The PDK used here is IHP SG13G2 with a modified .lib file: the timing, capacitance and power values were changed, while the .lef, .gds and wire RC files are unchanged. All results below are for the modified .lib, and differ from what the original PDK gives.

[src/rtl/uart_arb_pkg.sv]
// Shared types and helpers for the UART transmit arbiter: FSM encoding and
// the round-robin selector used to pick the next requester.
package uart_arb_pkg;

    typedef enum logic [1:0] {IDLE, LAUNCH, WAIT_BUSY, WAIT_DONE} arb_state_t;

    localparam int DEF_DATA_W = 8;
    localparam int MAX_REQ    = 8;

    // First set bit of mask at or above ptr, wrapping modulo n.
    function automatic logic [2:0] rr_pick(input logic [7:0] mask, input logic [2:0] ptr,
                                           input int n);
        logic found;
        int   j;
        rr_pick = ptr;
        found   = 1'b0;
        for (int i = 0; i < MAX_REQ; i++) begin
            j = (int'(ptr) + i) % n;
            if (!found && i < n && mask[3'(j)]) begin
                rr_pick = 3'(j);
                found   = 1'b1;
            end
        end
    endfunction

endpackage

[src/rtl/uart_arb_fifo.sv]
// Per-requester byte buffer: a one-entry holding register when DEPTH=1,
// otherwise a power-of-two circular FIFO. Push when full / pop when empty are ignored.
module uart_arb_fifo #(
    parameter int DATA_W = 8,
    parameter int DEPTH  = 1
) (
    input  logic              clk,
    input  logic              rst,
    input  logic              push,
    input  logic              pop,
    input  logic [DATA_W-1:0] wdata,
    output logic [DATA_W-1:0] rdata,
    output logic              full,
    output logic              empty
);

    generate
        if (DEPTH == 1) begin : g_hold
            logic [DATA_W-1:0] hold;
            logic              held;

            always_ff @(posedge clk or posedge rst) begin
                if (rst) begin
                    held <= 1'b0;
                    hold <= '0;
                end else begin
                    // A full register refuses the push even while it is being popped.
                    held <= held ? !pop : push;
                    if (push && !held) hold <= wdata;
                end
            end

            assign rdata = hold;
            assign full  = held;
            assign empty = !held;
        end else begin : g_fifo
            localparam int AW = $clog2(DEPTH);
            localparam int CW = $clog2(DEPTH + 1);

            logic [DATA_W-1:0] mem [DEPTH];
            logic [AW-1:0]     wr_ptr, rd_ptr;
            logic [CW-1:0]     count;
            logic              do_push, do_pop;

            assign full    = (count == CW'(DEPTH));
            assign empty   = (count == '0);
            assign do_push = push && !full;
            assign do_pop  = pop && !empty;
            assign rdata   = mem[rd_ptr];

            always_ff @(posedge clk or posedge rst) begin
                if (rst) begin
                    wr_ptr <= '0;
                    rd_ptr <= '0;
                    count  <= '0;
                end else begin
                    if (do_push) wr_ptr <= wr_ptr + AW'(1);
                    if (do_pop)  rd_ptr <= rd_ptr + AW'(1);
                    count <= count + CW'(do_push) - CW'(do_pop);
                end
            end

            always_ff @(posedge clk) begin
                if (do_push) mem[wr_ptr] <= wdata;
            end
        end
    endgenerate

endmodule

[src/rtl/uart_tx_arbiter.sv]
// Round-robin arbiter sharing one UART transmitter between N_REQ byte sources.
// Define TX_FIFO_EN for FIFO_DEPTH-entry queues; otherwise each source has one holding register.
module uart_tx_arbiter
    import uart_arb_pkg::*;
#(
    parameter int N_REQ      = 2,
    parameter int DATA_W     = DEF_DATA_W,
    parameter int FIFO_DEPTH = 4,
    parameter int BUSY_WAIT  = 16
) (
    input  logic                                          clk,
    input  logic                                          rst,
    input  logic [N_REQ-1:0]                              req_valid,
    input  logic [N_REQ*DATA_W-1:0]                       req_data,
    output logic [N_REQ-1:0]                              req_ready,
    output logic [DATA_W-1:0]                             tx_data,
    output logic                                          tx_start,
    input  logic                                          tx_busy,
    output logic [((N_REQ > 1) ? $clog2(N_REQ) : 1)-1:0]  grant_id,
    output logic                                          tx_active,
    output logic [N_REQ-1:0]                              overflow
);

    localparam int GW = (N_REQ > 1) ? $clog2(N_REQ) : 1;
    localparam int CW = (BUSY_WAIT > 1) ? $clog2(BUSY_WAIT) : 1;
`ifdef TX_FIFO_EN
    localparam int DEPTH = FIFO_DEPTH;
`else
    localparam int DEPTH = 1 + 0 * FIFO_DEPTH;
`endif

    logic [N_REQ-1:0]             full, empty, push, pop;
    logic [N_REQ-1:0][DATA_W-1:0] rdata;
    arb_state_t                   state, state_nxt;
    logic [GW-1:0]                rr_ptr, pick;
    logic [CW-1:0]                wait_cnt;
    logic                         any_pending;

    assign req_ready   = ~full;
    assign push        = req_valid & ~full;
    assign any_pending = !(&empty);
    assign pick        = GW'(rr_pick(8'(~empty), 3'(rr_ptr), N_REQ));

    generate
        for (genvar g = 0; g < N_REQ; g++) begin : g_req
            uart_arb_fifo #(.DATA_W(DATA_W), .DEPTH(DEPTH)) u_buf (
                .clk   (clk),
                .rst   (rst),
                .push  (push[g]),
                .pop   (pop[g]),
                .wdata (req_data[g*DATA_W +: DATA_W]),
                .rdata (rdata[g]),
                .full  (full[g]),
                .empty (empty[g])
            );
        end
    endgenerate

    always_comb begin
        state_nxt = state;
        pop       = '0;
        tx_start  = 1'b0;
        tx_active = 1'b0;
        case (state)
            IDLE: begin
                if (any_pending) begin
                    pop[pick] = 1'b1;
                    state_nxt = LAUNCH;
                end
            end
            LAUNCH: begin
                tx_start  = 1'b1;
                tx_active = 1'b1;
                state_nxt = WAIT_BUSY;
            end
            WAIT_BUSY: begin
                tx_active = 1'b1;
                // A UART that never acknowledges is treated as having sent the byte.
                if (tx_busy)                             state_nxt = WAIT_DONE;
                else if (wait_cnt == CW'(BUSY_WAIT - 1)) state_nxt = IDLE;
            end
            WAIT_DONE: begin
                tx_active = tx_busy;
                if (!tx_busy) state_nxt = IDLE;
            end
            default: state_nxt = IDLE;
        endcase
    end

    always_ff @(posedge clk or posedge rst) begin
        if (rst) begin
            state    <= IDLE;
            rr_ptr   <= '0;
            wait_cnt <= '0;
            tx_data  <= '0;
            grant_id <= '0;
            overflow <= '0;
        end else begin
            state    <= state_nxt;
            overflow <= overflow | (req_valid & full);
            case (state)
                IDLE: begin
                    if (any_pending) begin
                        tx_data  <= rdata[pick];
                        grant_id <= pick;
                    end
                end
                LAUNCH: begin
                    wait_cnt <= '0;
                    rr_ptr   <= (grant_id == GW'(N_REQ - 1)) ? '0 : grant_id + GW'(1);
                end
                WAIT_BUSY: wait_cnt <= wait_cnt + CW'(1);
                default: ;
            endcase
        end
    end

endmodule

[config.mk]
export PLATFORM = ihp-sg13g2
export DESIGN_NAME = uart_tx_arbiter
export DESIGN_NICKNAME = d
export VERILOG_FILES = /design/src/rtl/uart_arb_pkg.sv /design/src/rtl/uart_arb_fifo.sv /design/src/rtl/uart_tx_arbiter.sv
export SDC_FILE = /design/constraint.sdc
export NUM_CORES = 1
export LEC_CHECK = 0
export ABC_AREA = 1
export BUFFER_PORTS_ARGS = -buffer_cell sg13g2_buf_2
export CAP_MARGIN = 30
export CORE_ASPECT_RATIO = 0.7
export CORE_MARGIN = 17
export CORE_UTILIZATION = 40
export DETAILED_ROUTE_END_ITERATION = 8
export GPL_TIMING_DRIVEN = 0
export LIB_FILES = /design/modified/sg13g2_stdcell_typ_1p20V_25C.lib
export PLACE_DENSITY = 0.67
export SYNTH_ARGS = -nofsm -noshare
export SYNTH_HDL_FRONTEND = slang
export SYNTH_SLANG_ARGS = --single-unit
[constraint.sdc]
create_clock -name clk -period 2.95 [get_ports clk]
set_clock_uncertainty 0.1 [all_clocks]
set_input_delay 0.59 -clock clk [delete_from_list [all_inputs] [get_ports clk]]
set_output_delay 0.59 -clock clk [all_outputs]
set_load 0.03 [all_outputs]
[ihp-sg13g2_excerpts/config.mk]
# From ihp-sg13g2/config.mk (excerpt)
# The design's config.mk overrides what is set with ?=.
export DONT_USE_CELLS += \
sg13g2_lgcp_1 \
sg13g2_sighold \
sg13g2_slgcp_1 \
sg13g2_dfrbp_2
export MIN_ROUTING_LAYER    ?= Metal2
export MAX_ROUTING_LAYER    ?= Metal5
[ihp-sg13g2_excerpts/tech.lef]
# From ihp-sg13g2/lef/sg13g2_tech.lef (excerpt)
LAYER Metal1
  TYPE ROUTING ;
  DIRECTION HORIZONTAL ;
  PITCH 0.42 ;
  WIDTH 0.16 ;
END Metal1
LAYER Metal2
  TYPE ROUTING ;
  DIRECTION VERTICAL ;
  PITCH 0.48 ;
  WIDTH 0.20 ;
END Metal2
LAYER Metal3
  TYPE ROUTING ;
  DIRECTION HORIZONTAL ;
  PITCH 0.42 ;
  WIDTH 0.20 ;
END Metal3
LAYER Metal4
  TYPE ROUTING ;
  DIRECTION VERTICAL ;
  PITCH 0.48 ;
  WIDTH 0.20 ;
END Metal4
LAYER Metal5
  TYPE ROUTING ;
  DIRECTION HORIZONTAL ;
  PITCH 0.42 ;
  WIDTH 0.20 ;
END Metal5
# From ihp-sg13g2/lef/sg13g2_stdcell.lef (excerpt)
SITE CoreSite
  CLASS CORE ;
  SIZE 0.48 BY 3.78 ;
END CoreSite
[ihp-sg13g2_excerpts/setRC.tcl]
# From ihp-sg13g2/setRC.tcl (excerpt)
# kohm/um and pF/um, for estimates until the routed wires are extracted.
set_layer_rc -layer Metal2 -resistance 2.53519E-03 -capacitance 1.69121E-04
set_layer_rc -layer Metal3 -resistance 1.54329E-03 -capacitance 1.82832E-04
set_layer_rc -layer Metal4 -resistance 6.31424E-04 -capacitance 1.66454E-04
set_layer_rc -layer Metal5 -resistance 6.84051E-04 -capacitance 8.57431E-05
set_wire_rc -signal -resistance 2.07259E-03 -capacitance 1.73072E-04
set_wire_rc -clock -resistance 2.48603E-03 -capacitance 1.44812E-04
[ihp-sg13g2_excerpts/modified/cells.lib]
/* Modified .lib (not the original IHP SG13G2 values) */
/* An excerpt, not the whole library; the values are the modified ones that the flow read. Cells:
   for some kinds of gate, the type with the most total area after synthesis of the first run. It
   also covers part of the worst setup path after layout of the first run. Some of that path's arcs
   have their delay table, with only the index points near the path's slews and loads. The other
   tables are samples, cut to their first index points. Other cells, attributes and tables are
   omitted. */
/* /design/modified/sg13g2_stdcell_typ_1p20V_25C.lib (modified) */
library (sg13g2_stdcell_typ_1p20V_25C) {
  delay_model : table_lookup;
  capacitive_load_unit (1,pf);
  leakage_power_unit : "1pW";
  time_unit : "1ns";
  voltage_unit : "1V";
  nom_voltage : 1.2;
  power_lut_template (POWER_7x7ds1) {
    variable_1 : input_transition_time;
    variable_2 : total_output_net_capacitance;
  }
  lu_table_template (TIMING_DELAY_7x7ds1) {
    variable_1 : input_net_transition;
    variable_2 : total_output_net_capacitance;
  }
  power_lut_template (passive_POWER_7x1ds1) {
    variable_1 : input_transition_time;
  }
  cell (sg13g2_a21oi_1) {
    area : 9.072;
    cell_leakage_power : 60.6728;
    pin (Y) {
      direction : "output";
      function : "!((A1*A2)+B1)";
      timing () {
        related_pin : "A1";
        timing_sense : negative_unate;
        timing_type : combinational;
        cell_rise (TIMING_DELAY_7x7ds1) {
          index_1 ("0.0186, 0.0966, 0.174");
          index_2 ("0.001, 0.0234");
          values ( \
            "0.082562, 0.314517", \
            "0.12786, 0.371645", \
            "0.152656, 0.419676" \
          );
        }
      }
      internal_power () {
        related_pin : "B1";
        rise_power (POWER_7x7ds1) {
          index_1 ("0.0186, 0.0966");
          index_2 ("0.001, 0.0234");
          values ( \
            "0.00189611, 0.00227442", \
            "0.00184585, 0.00206401" \
          );
        }
      }
    }
    pin (A1) {
      direction : "input";
      capacitance : 0.00322489;
      rise_capacitance : 0.00319493;
      fall_capacitance : 0.00325485;
    }
    pin (A2) {
      direction : "input";
      capacitance : 0.00326295;
      rise_capacitance : 0.00331253;
      fall_capacitance : 0.00321338;
    }
    pin (B1) {
      direction : "input";
      capacitance : 0.00307977;
      rise_capacitance : 0.00315522;
      fall_capacitance : 0.00300434;
    }
  }
  cell (sg13g2_buf_2) {
    area : 9.072;
    cell_leakage_power : 85.3261;
    pin (X) {
      direction : "output";
      function : "A";
      timing () {
        related_pin : "A";
        timing_sense : positive_unate;
        timing_type : combinational;
        cell_fall (TIMING_DELAY_7x7ds1) {
          index_1 ("0.0186, 0.0966, 0.174");
          index_2 ("0.001, 0.0468");
          values ( \
            "0.0781411, 0.156887", \
            "0.124581, 0.204991", \
            "0.155113, 0.237961" \
          );
        }
      }
    }
    pin (A) {
      direction : "input";
      capacitance : 0.00332646;
      rise_capacitance : 0.00338201;
      fall_capacitance : 0.00327091;
    }
  }
  cell (sg13g2_dfrbpq_1) {
    area : 48.9888;
    cell_leakage_power : 433.939;
    pin (Q) {
      direction : "output";
      function : "IQ";
      timing () {
        related_pin : "CLK";
        timing_sense : non_unate;
        timing_type : rising_edge;
        cell_rise (TIMING_DELAY_7x7ds1) {
          index_1 ("0.0186, 0.0966");
          index_2 ("0.001, 0.0234, 0.039");
          values ( \
            "0.19539, 0.276945, 0.33109", \
            "0.242354, 0.324627, 0.378918" \
          );
        }
      }
    }
    pin (CLK) {
      direction : "input";
      capacitance : 0.00279738;
      rise_capacitance : 0.00299904;
      fall_capacitance : 0.0025621;
      internal_power () {
        rise_power (passive_POWER_7x1ds1) {
          index_1 ("0.0186, 0.0966");
          values ( \
            "0.00972118, 0.00938124" \
          );
        }
      }
    }
    pin (D) {
      direction : "input";
      capacitance : 0.00143382;
      rise_capacitance : 0.00142363;
      fall_capacitance : 0.00144402;
    }
    pin (RESET_B) {
      direction : "input";
      capacitance : 0.00513753;
      rise_capacitance : 0.00514756;
      fall_capacitance : 0.00512916;
    }
    ff (IQ,IQN) {
      clear : "RESET_B'";
      clocked_on : "CLK";
      next_state : "D";
    }
  }
  cell (sg13g2_inv_1) {
    area : 5.4432;
    cell_leakage_power : 29.6115;
    pin (Y) {
      direction : "output";
      function : "!(A)";
    }
    pin (A) {
      direction : "input";
      capacitance : 0.00367034;
      rise_capacitance : 0.00373658;
      fall_capacitance : 0.00360411;
    }
  }
  cell (sg13g2_inv_2) {
    area : 7.2576;
    pin (Y) {
      direction : "output";
      function : "!(A)";
      timing () {
        related_pin : "A";
        timing_sense : negative_unate;
        timing_type : combinational;
        cell_fall (TIMING_DELAY_7x7ds1) {
          index_1 ("0.0186, 0.0966, 0.174, 0.3294");
          index_2 ("0.001, 0.0468");
          values ( \
            "0.0335674, 0.139034", \
            "0.0663831, 0.227463", \
            "0.0833467, 0.293309", \
            "0.10463, 0.391639" \
          );
        }
      }
    }
    pin (A) {
      direction : "input";
      capacitance : 0.00726385;
      rise_capacitance : 0.00739379;
      fall_capacitance : 0.00713389;
    }
  }
  cell (sg13g2_nand2_1) {
    area : 7.2576;
    cell_leakage_power : 65.8089;
    pin (Y) {
      direction : "output";
      function : "!(A*B)";
      internal_power () {
        related_pin : "B";
        rise_power (POWER_7x7ds1) {
          index_1 ("0.0186, 0.0966");
          index_2 ("0.001, 0.0234");
          values ( \
            "0.00270459, 0.00290915", \
            "0.00249308, 0.00272041" \
          );
        }
      }
    }
    pin (A) {
      direction : "input";
      capacitance : 0.00259734;
      rise_capacitance : 0.00263488;
      fall_capacitance : 0.0025598;
    }
    pin (B) {
      direction : "input";
      capacitance : 0.00268031;
      rise_capacitance : 0.00278643;
      fall_capacitance : 0.00257418;
    }
  }
  cell (sg13g2_nand2_2) {
    area : 10.8864;
    pin (Y) {
      direction : "output";
      function : "!(A*B)";
      timing () {
        related_pin : "A";
        timing_sense : negative_unate;
        timing_type : combinational;
        cell_rise (TIMING_DELAY_7x7ds1) {
          index_1 ("0.0186, 0.0966");
          index_2 ("0.001, 0.0468");
          values ( \
            "0.033325, 0.14131", \
            "0.0635242, 0.210844" \
          );
        }
      }
    }
    pin (A) {
      direction : "input";
      capacitance : 0.00503246;
      rise_capacitance : 0.0051158;
      fall_capacitance : 0.00494913;
    }
    pin (B) {
      direction : "input";
      capacitance : 0.00514182;
      rise_capacitance : 0.00535708;
      fall_capacitance : 0.00492655;
    }
  }
  cell (sg13g2_nor2_1) {
    area : 7.2576;
    cell_leakage_power : 40.6325;
    pin (Y) {
      direction : "output";
      function : "!(A+B)";
    }
    pin (A) {
      direction : "input";
      capacitance : 0.00364882;
      rise_capacitance : 0.00361462;
      fall_capacitance : 0.00368302;
    }
    pin (B) {
      direction : "input";
      capacitance : 0.00350287;
      rise_capacitance : 0.00359132;
      fall_capacitance : 0.00341441;
    }
  }
  cell (sg13g2_nor2_2) {
    area : 10.8864;
    pin (Y) {
      direction : "output";
      function : "!(A+B)";
      timing () {
        related_pin : "B";
        timing_sense : negative_unate;
        timing_type : combinational;
        cell_rise (TIMING_DELAY_7x7ds1) {
          index_1 ("0.0186, 0.0966");
          index_2 ("0.001, 0.0234, 0.039");
          values ( \
            "0.0496974, 0.158908, 0.23196", \
            "0.0825358, 0.213187, 0.28788" \
          );
        }
      }
    }
    pin (A) {
      direction : "input";
      capacitance : 0.00696398;
      rise_capacitance : 0.00690912;
      fall_capacitance : 0.00701885;
    }
    pin (B) {
      direction : "input";
      capacitance : 0.00672518;
      rise_capacitance : 0.00690134;
      fall_capacitance : 0.00654901;
    }
  }
  cell (sg13g2_o21ai_1) {
    area : 9.072;
    cell_leakage_power : 89.9144;
    pin (Y) {
      direction : "output";
      function : "!((A1+A2)*B1)";
      timing () {
        related_pin : "A1";
        timing_sense : negative_unate;
        timing_type : combinational;
        cell_rise (TIMING_DELAY_7x7ds1) {
          index_1 ("0.0186, 0.0966, 0.174");
          index_2 ("0.001, 0.0234");
          values ( \
            "0.0989254, 0.330968", \
            "0.141115, 0.378927", \
            "0.168548, 0.419972" \
          );
        }
      }
    }
    pin (A1) {
      direction : "input";
      capacitance : 0.00289953;
      rise_capacitance : 0.00297919;
      fall_capacitance : 0.00281987;
    }
    pin (A2) {
      direction : "input";
      capacitance : 0.00287292;
      rise_capacitance : 0.00303368;
      fall_capacitance : 0.00271215;
    }
    pin (B1) {
      direction : "input";
      capacitance : 0.00276028;
      rise_capacitance : 0.00283767;
      fall_capacitance : 0.00268289;
    }
  }
}
The following results are with the modified .lib, not the original.
---- Word level (Yosys, flattened, before mapping) ----
Index checks and enable logic that the tools add are counted.
cells by class
  add/subtract/negate cells ............... 3
  $mul .................................... 0
  div/mod/pow operators ................... 0
  $lt $le $gt $ge ......................... 4
  eq/ne operators ......................... 7
  shift operators ......................... 0
  muxes and demuxes ....................... 24
  bitwise operators ....................... 7
  reductions and logical operators ........ 15
operators by type and width
  operator                                                               count
  8-bit two-way mux                                                      2
  2-bit two-way mux                                                      6
  1-bit two-way mux                                                      11
  2-bit inverter with 8-bit output                                       1
  2-bit one-hot mux with 4 select lines                                  1
  4-bit one-hot mux with 2 select lines                                  1
  1-bit zero test                                                        5
  2-bit by 5-bit < comparator with 1-bit output, second input constant   1
  4-bit by 1-bit adder with 4-bit output, second input constant          1
  2-bit AND                                                              2
  2-bit equality test, second input constant                             2
  4-bit equality test, second input constant                             1
  1-bit logical AND                                                      4
  1-bit by 4-bit < comparator with 1-bit output, second input constant   1
  2-bit != test, second input constant                                   2
  2-bit AND reduction                                                    2
  3-bit != test, second input constant                                   1
  3-bit AND reduction                                                    1
  1-bit adder, second input constant                                     2
  1-bit binary-select mux with 2-bit select                              1
  2-bit by 1-bit equality test with 1-bit output, second input constant  1
  2-bit zero test                                                        1
  1-bit by 2-bit < comparator with 1-bit output, second input constant   1
  2-bit inverter                                                         1
  other kinds (8)                                                        8
storage, ports and cells
  register bits ........................... 36
  latch bits .............................. 0
  RAM bits ................................ 0
  memory bits (read-only) ................. 0
  input port bits ......................... 21
  memories ................................ 0

---- Logic depth before layout (Yosys ltp) ----
Gate-level depths: netlist of the first run.
  word-level depth ........................ 16
  gate-level depth with buffers ........... 7

---- Hierarchy ----
From an unflattened synthesis of the first run, not the netlist that was laid out.
unflattened totals
  cells, all modules ...................... 189
  area, all modules ....................... 3,035.5 µm²
by module, submodules not included
  module           times used  cells an instance  area an instance (µm²)
  uart_tx_arbiter  1           113                1,674.7
  uart_arb_fifo    2           38                 680.4

---- Worst setup path after synthesis of the first run ----
No wires, ideal clock.
  kind .................................... flip-flop to output port
  from .................................... register state[1]
  to ...................................... output port tx_active
  arrival time ............................ 1,131 ps
  data required time ...................... 2,260 ps
  setup slack ............................. 1,129 ps
  stages on the path, launching flop included .. 6
  path buffers ............................ 0
  path through ............................ dfrbpq_1 -> inv_2 -> nand2_2 -> inv_2 -> nor2_2 -> nand2_1
between the ends
  longest elaborated chain between the ends .. 3
ends and longest elaborated chain
  element                                                                                       RTL line               text
  start: declaration                                                                            uart_tx_arbiter.sv:34  arb_state_t state, state_nxt;
  start signal: assignment                                                                      uart_tx_arbiter.sv:99  state <= state_nxt;
  2-bit equality test / 2-bit by 1-bit equality test with 1-bit output (equally long branches)  uart_tx_arbiter.sv:64  case (state)
  2-bit OR reduction (no source line)                                                           n/a
  1-bit one-hot mux with 2 select lines *                                                       uart_tx_arbiter.sv:64
  end: declaration                                                                              uart_tx_arbiter.sv:20  output logic tx_active,
Mark *: on every way between the ends. The rest lies on a longest branch, timed or not.

---- Final worst setup path of the first run ----
Same ends and word-level chain as after synthesis.

---- The excerpt's cells in the synthesized netlist of the first run ----
cells by type
  library cell                  count  total area (µm²)
  dfrbpq_1                      36     1,763.6
  nand2_1                       34     246.8
  a21oi_1                       21     190.5
  nor2_1                        16     116.1
  inv_1                         21     114.3
  nand2_2                       4      43.5
  buf_2                         4      36.3
  o21ai_1                       4      36.3
  nor2_2                        3      32.7
  inv_2                         3      21.8
  types not in the excerpt (9)  32     312.0
  total                         178    2,913.9

---- Cell delays on the worst setup path of the routed design of the first run ----
With extracted wires. A load is pins plus wire; the timer also models wire resistance, so a delay can differ from the table's value at that load.
launch
  kind .................................... flip-flop to output port
  launch clock arrival .................... 0.3111 ns
arc by arc
  library cell  arc       edge in and out  wire delay to the input (ns)  input slew (ns)  load capacitance (pF)  cell delay (ns)
  dfrbpq_1      CLK to Q  rise to rise     0.0000                        0.0504           0.0192                 0.2811
  inv_2         A to Y    rise to fall     0.0001                        0.1070           0.0127                 0.1114
  nand2_2       A to Y    fall to rise     0.0000                        0.0760           0.0310                 0.1450
  inv_2         A to Y    rise to fall     0.0002                        0.1369           0.0113                 0.1172
  nor2_2        B to Y    fall to rise     0.0000                        0.0804           0.0119                 0.1372
  nand2_1       A to Y    rise to fall     0.0001                        0.1174           0.0037                 0.1153
  buf_2         A to X    fall to fall     0.0000                        0.0837           0.0319                 0.1707
end of the path
  arrival time ............................ 1.3900 ns
  data required time ...................... 2.2600 ns
  setup slack ............................. 0.8700 ns

The following results are with the modified .lib, not the original.
==> flow_metrics.env, run 1 <==
export IMPL_cts_max_level=3
export IMPL_finalCritPeriodShare=0.7051
export IMPL_slowest_stage="dfrbpq_1"
export IMPL_synth_top_area_share=0.6052
export IMPL_cts_tree="done"
export IMPL_ys_seq_area_frac=0.6052
export IMPL_place_area_um2=3311
export IMPL_ys_seq_elements=36
export IMPL_die_width_um=136.0
export IMPL_clk_latency_ps=320
export IMPL_yosysUniqueCellTypes=19
export IMPL_worstPathMaxFanout=6
export IMPL_first_iter_violations=51
export IMPL_die_height_um=105.4
export IMPL_cts_buffers=9
export IMPL_ios=36
export IMPL_syn_nets=199
export IMPL_relSlewSlack=0.8675
export IMPL_netlist_instances=178
export IMPL_p_leak_nw=187.4
export IMPL_final_antenna_net_count=0
export IMPL_cp_top_family="simple AND/OR/NAND/NOR gates"
export IMPL_endpoint_kind="output port"
export IMPL_min_period_ps=2080
export IMPL_initial_core_util=0.4229
export IMPL_grt_pass1_wl_um=8128
export IMPL_synth_area_leaders="dfrbpq_1, nand2_1, a21oi_1, nand3_1, nor2_1"
export IMPL_cts_buffer_depth=2
export IMPL_worstSetupPathType="flop to output port"
export IMPL_fin_tns_setup_ps=0
export IMPL_cp_cell_sequence="inv_2 -> nand2_2 -> inv_2 -> nor2_2 -> nand2_1 -> buf_2"
export IMPL_drv_slew=0
export IMPL_preCtsSetupSlack_ps=983.3
export IMPL_critPathLaunchType="flop"
export IMPL_drive_above_1_share=0.2616
export IMPL_grt_util_all_layers=0.05311
export IMPL_grt_use_metal4=0
export IMPL_worst_slack_ps=870.1
export IMPL_die_area_um2=14340
export IMPL_cts_root_buf="buf_4"
export IMPL_core_area_um2=6891
export IMPL_fin_nets=256
export IMPL_max_stage_delay_ps=280
export IMPL_routabilityCongestion=0.4847
export IMPL_cp_common_cell="inv_2"
export IMPL_viasPerCell=5.270
export IMPL_tap_cells=0
export IMPL_place_hpwl_um=4017
export IMPL_synth_most_common_cell="dfrbpq_1"
export IMPL_synth_commonest_cells="dfrbpq_1, nand2_1, a21oi_1, inv_1, nand3_1"
export IMPL_ys_warn_count=1
export IMPL_dr_total_vias=1249
export IMPL_rsz0062_at_grt="false"
export IMPL_routedWlPerCell_um=21.50
export IMPL_cts_hold_buf=0
export IMPL_diodes=0
export IMPL_cts_resized_gates=0
export IMPL_post_route_drc_count=0
export IMPL_p_per_area_nw_per_um2=499.0
export IMPL_worstPathArrival_ps=1390
export IMPL_antenna_found_initial=0
export IMPL_utilization=0.5037
export IMPL_crit_buf_inv=3
export IMPL_hold_path_class="flop to flop"
export IMPL_row_count=18
export IMPL_finalSetupViolCount=0
export IMPL_ys_flop_type="dfrbpq_1"
export IMPL_cap_viol_max_count=0
export IMPL_area_delta_synth_final_pct=19.12
export IMPL_peakVddDrop_v=0.005130
export IMPL_synth_top_area_cell="dfrbpq_1"
export IMPL_grt_overflow=0
export IMPL_tightest_slew_ps=332.2
export IMPL_firstDrtPassIters=2
export IMPL_clk_pin_slew_ps=50
export IMPL_synth_area_um2=2914
export IMPL_drv_fanout=0
export IMPL_place_port_buffers=35
export IMPL_syn_area_per_cell_um2=16.37
export IMPL_clock_fmax_ghz=0.4808
export IMPL_status="finished, final reports clean"
export IMPL_cts_setup_buffers=0
export IMPL_stdcell_area_um2=3471
export IMPL_top_usage_layer="Metal2"
export IMPL_grt_pass1_vias=1372
export IMPL_grt_max_degree=9
export IMPL_grt_util_metal3=0.09780
export IMPL_routed_wl_um=5096
export IMPL_required_ps=2260
export IMPL_final_hold_violation_count=0
export IMPL_clock_sinks=36
export IMPL_total_power_mw=1.732
export IMPL_grtUsagemetal2=0.1163
-- worst paths after layout --
kind	cells after the start	slack (ps)	endpoint	from
max	6	870	tx_active	state[1]$_DFFE_PP0P_
min in group asynchronous	3	750	g_req[1].u_buf.rdata[7]$_DFFE_PP0P_	rst
max in group asynchronous	5	1350	g_req[0].u_buf.rdata[3]$_DFFE_PP0P_	rst
min reg2reg	1	310	rr_ptr$_DFFE_PP0P_	grant_id$_DFFE_PP0P_
max reg2reg	8	1220	tx_data[7]$_DFFE_PP0P_	g_req[1].u_buf.full$_DFF_PP0_
min	1	310	rr_ptr$_DFFE_PP0P_	grant_id$_DFFE_PP0P_
-- registers in the layout, indices dropped and copies added (netlist names) --
name and flops:
g_req.u_buf.full 2, grant_id 1, g_req.u_buf.rdata 16, rr_ptr 1, overflow 2, tx_data 8
state 2, wait_cnt 4
-- power breakdown --
part           total [mW]  internal [mW]  switching (mW)
Clock               0.254          0.141           0.112
Combinational       0.581          0.236           0.344
Sequential          0.897          0.827          0.0699
-- per-layer routing --
metal,wire [µm],up-vias
Metal5,0,-
Metal4,0,0
Metal3,2617,0
Metal2,2478,540
Metal1,-,709
-- area by class of cell --
class	instances	area, µm²
Buffer	7	65.32
Clock buffer	13	159.7
Multi-Input combinational cell	109	927.2
Fill cell	421	3420
Sequential cell	36	1764
Timing Repair Buffer	46	397.4
Inverter	26	157.9
-- worst reg2reg max path: cells and delay by family (launching register included) --
family,cells,stage delay [ps]
AND/OR/NAND/NOR,5,710
buffers and inverters,3,440
flip-flops,1,320
-- kinds of logic (layout without fill, tap and decap cells) --
family	count (synthesis)	in the layout	synth area share
compound gates	29	29	0.09400
buf+inv	33	92	0.07659
flops	36	36	0.6052
simple gates	80	80	0.2242
-- stage by stage --
stage          hold slack [ps]  instances
4_1_cts                  321.5        237
3_3_place_gp             285.7        213
6_report                 313.3        237
2_1_floorplan            280.0        178
3_5_place_dp             299.6        224
5_1_grt                  333.8        237
-- cell usage in the layout (no fill, tap or decap) --
cell      netlist  layout
buf_2           4      39
a21oi_1        21      21
nor2_1         16      16
o21ai_1         4       4
inv_2           3       3
nand3_1        19      19
dfrbpq_1       36      36
buf_1           2      17
nand2b_1        1       1
inv_4           2       2
a22oi_1         2       2
buf_4           1      10
a21o_1          2       2
nand2_2         4       4
inv_1          21      21
nand2_1        34      34
nor2b_1         2       2
nand2b_2        1       1
nor2_2          3       3
(Power assumes the default switching activity.)
==> inputs of run 2 (changes only) <==
==> constraint.sdc (replaced) <==
create_clock -name clk -period 2.01 [get_ports clk]
set_clock_uncertainty 0.1 [all_clocks]
set_input_delay 0.402 -clock clk [delete_from_list [all_inputs] [get_ports clk]]
set_output_delay 0.402 -clock clk [all_outputs]
set_load 0.03 [all_outputs]
The following results are with the modified .lib, not the original.
==> run 2 against run 1 <==
  * Clock power up 49%
  * Cell count increased by 0.84%
  * Hold slack worse by 54 ps
  * Largest cell class unchanged
  * Largest power group unchanged
==> flow_metrics.env, run 2 (same netlist as run 1, synthesis figures left out) <==
export IMPL_status="finished, final reports clean"
export IMPL_grt_pass1_vias=1447
export IMPL_clock_sinks=36
export IMPL_holdWs_ps=258.8
export IMPL_critPathLaunchType="flop"
export IMPL_fin_nets=258
export IMPL_worst_slack_ps=191.4
export IMPL_tap_cells=0
export IMPL_diodes=0
export IMPL_worstPathArrival_ps=1320
export IMPL_fin_tns_setup_ps=0
export IMPL_min_period_ps=1819
export IMPL_grt_pass1_wl_um=8164
export IMPL_cts_buffers=9
export IMPL_place_hpwl_um=4036
export IMPL_final_hold_violation_count=0
export IMPL_place_port_buffers=35
export IMPL_cts_tree="done"
export IMPL_cts_buffer_depth=2
export IMPL_layout_common_cells="buf_2, dfrbpq_1, nand2_1, a21oi_1, inv_1"
export IMPL_grt_util_all_layers=0.05318
export IMPL_fillers=414
export IMPL_cts_setup_buffers=0
export IMPL_drive_above_1_share=0.2636
export IMPL_dr_total_vias=1267
export IMPL_place_area_um2=3313
export IMPL_routabilityCongestion=0.4731
export IMPL_viasPerCell=5.301
export IMPL_post_route_drc_count=0
export IMPL_relSlewSlack=0.8644
export IMPL_hold_path_class="input pin to flop"
export IMPL_drv_slew=0
export IMPL_cts_hold_buf=0
export IMPL_clk_pin_slew_ps=50
export IMPL_endpoint_kind="output port"
export IMPL_multi_input_area_um2=927.2
export IMPL_required_ps=1510
export IMPL_finalSetupViolCount=0
export IMPL_worstSetupPathType="flop to output port"
export IMPL_layout_commonest_cell="buf_2"
export IMPL_worstPathMaxFanout=3
export IMPL_cts_max_level=3
export IMPL_drv_fanout=0
export IMPL_die_width_um=136.0
export IMPL_die_height_um=105.4
export IMPL_routedWlPerCell_um=21.59
export IMPL_peakVddDrop_v=0.006944
export IMPL_preCtsSetupSlack_ps=318.7
export IMPL_initial_core_util=0.4229
export IMPL_tightest_slew_ps=340.1
export IMPL_largest_reg_flops=16
export IMPL_grt_overflow=0
export IMPL_ff_latch_area_um2=1764
export IMPL_p_leak_nw=188.5
export IMPL_final_antenna_net_count=0
export IMPL_cts_resized_gates=0
export IMPL_die_area_um2=14340
export IMPL_antenna_found_initial=0
export IMPL_cap_viol_max_count=0
export IMPL_stdcell_area_um2=3487
export IMPL_firstDrtPassIters=3
export IMPL_ios=36
export IMPL_clk_latency_ps=320
export IMPL_first_iter_violations=37
export IMPL_cts_root_buf="buf_4"
export IMPL_row_count=18
export IMPL_grt_max_degree=9
export IMPL_clock_fmax_ghz=0.5499
export IMPL_finalCritPeriodShare=0.9048
export IMPL_core_area_um2=6891
export IMPL_rsz0062_at_grt="false"
export IMPL_routed_wl_um=5161
export IMPL_area_delta_synth_final_pct=19.68
export IMPL_p_per_area_nw_per_um2=733.3
## run 2: changes by cell type in the layout (fill, tap and decap cells not counted), sizes merged
| cell | delta |
|---|---|
| buf | +2 |
## run 2: metrics by stage
stage	power, mW	instances	util
6_report	2.557	239	0.5061
5_1_grt	2.720	239	0.5061
4_1_cts	2.573	237	0.5039
3_5_place_dp	2.194	224	0.4808
3_3_place_gp	2.148	213	0.4692
2_1_floorplan	1.907	178	-
## run 2: metal layers
layer | track usage | wire length, µm | part of all wire | up-vias
Metal2 | 0.1080 | 2442 | 0.47 | 549
Metal3 | 0.1044 | 2704 | 0.52 | 4
Metal5 | 0 | 0 | 0 | -
Metal1 | - | - | - | 714
Metal4 | 0 | 14 | 0.0027 | 0
## run 2: where the power goes
group / switching [mW] / internal [mW] / total (mW)
sequential: 0.104 / 1.21 / 1.32
combinational: 0.509 / 0.352 / 0.861
clock: 0.171 / 0.207 / 0.378
## run 2: path summary, 6_finish.rpt
kind,startpoint,to,slack (ps),cells after the start
worst max-delay path,state[1]$_DFFE_PP0P_,tx_active,190,6
worst min-delay path,req_data[1],g_req[0].u_buf.rdata[1]$_DFFE_PP0P_,260,3
worst max register to register,g_req[1].u_buf.full$_DFF_PP0_,tx_data[0]$_DFFE_PP0P_,290,8
worst min register to register,grant_id$_DFFE_PP0P_,rr_ptr$_DFFE_PP0P_,320,1
max in group asynchronous,rst,g_req[0].u_buf.rdata[0]$_DFFE_PP0P_,930,4
min in group asynchronous,rst,state[1]$_DFFE_PP0P_,480,3
## run 2: cell type report
class                   instances  share of cell area
plain buffers                   7             0.01873
clock buffers                  13             0.04579
inverters                      26             0.04579
multi-input cells             109              0.2659
flip-flops and latches         36              0.5057
repair buffers                 48              0.1181
## run 2: critical path, stage by stage (launching register included)
cell and delay [ps]:
dfrbpq_1 280, inv_2 110, nand2_2 100, inv_2 100, nor2_2 130, nand2_1 110
buf_2 170
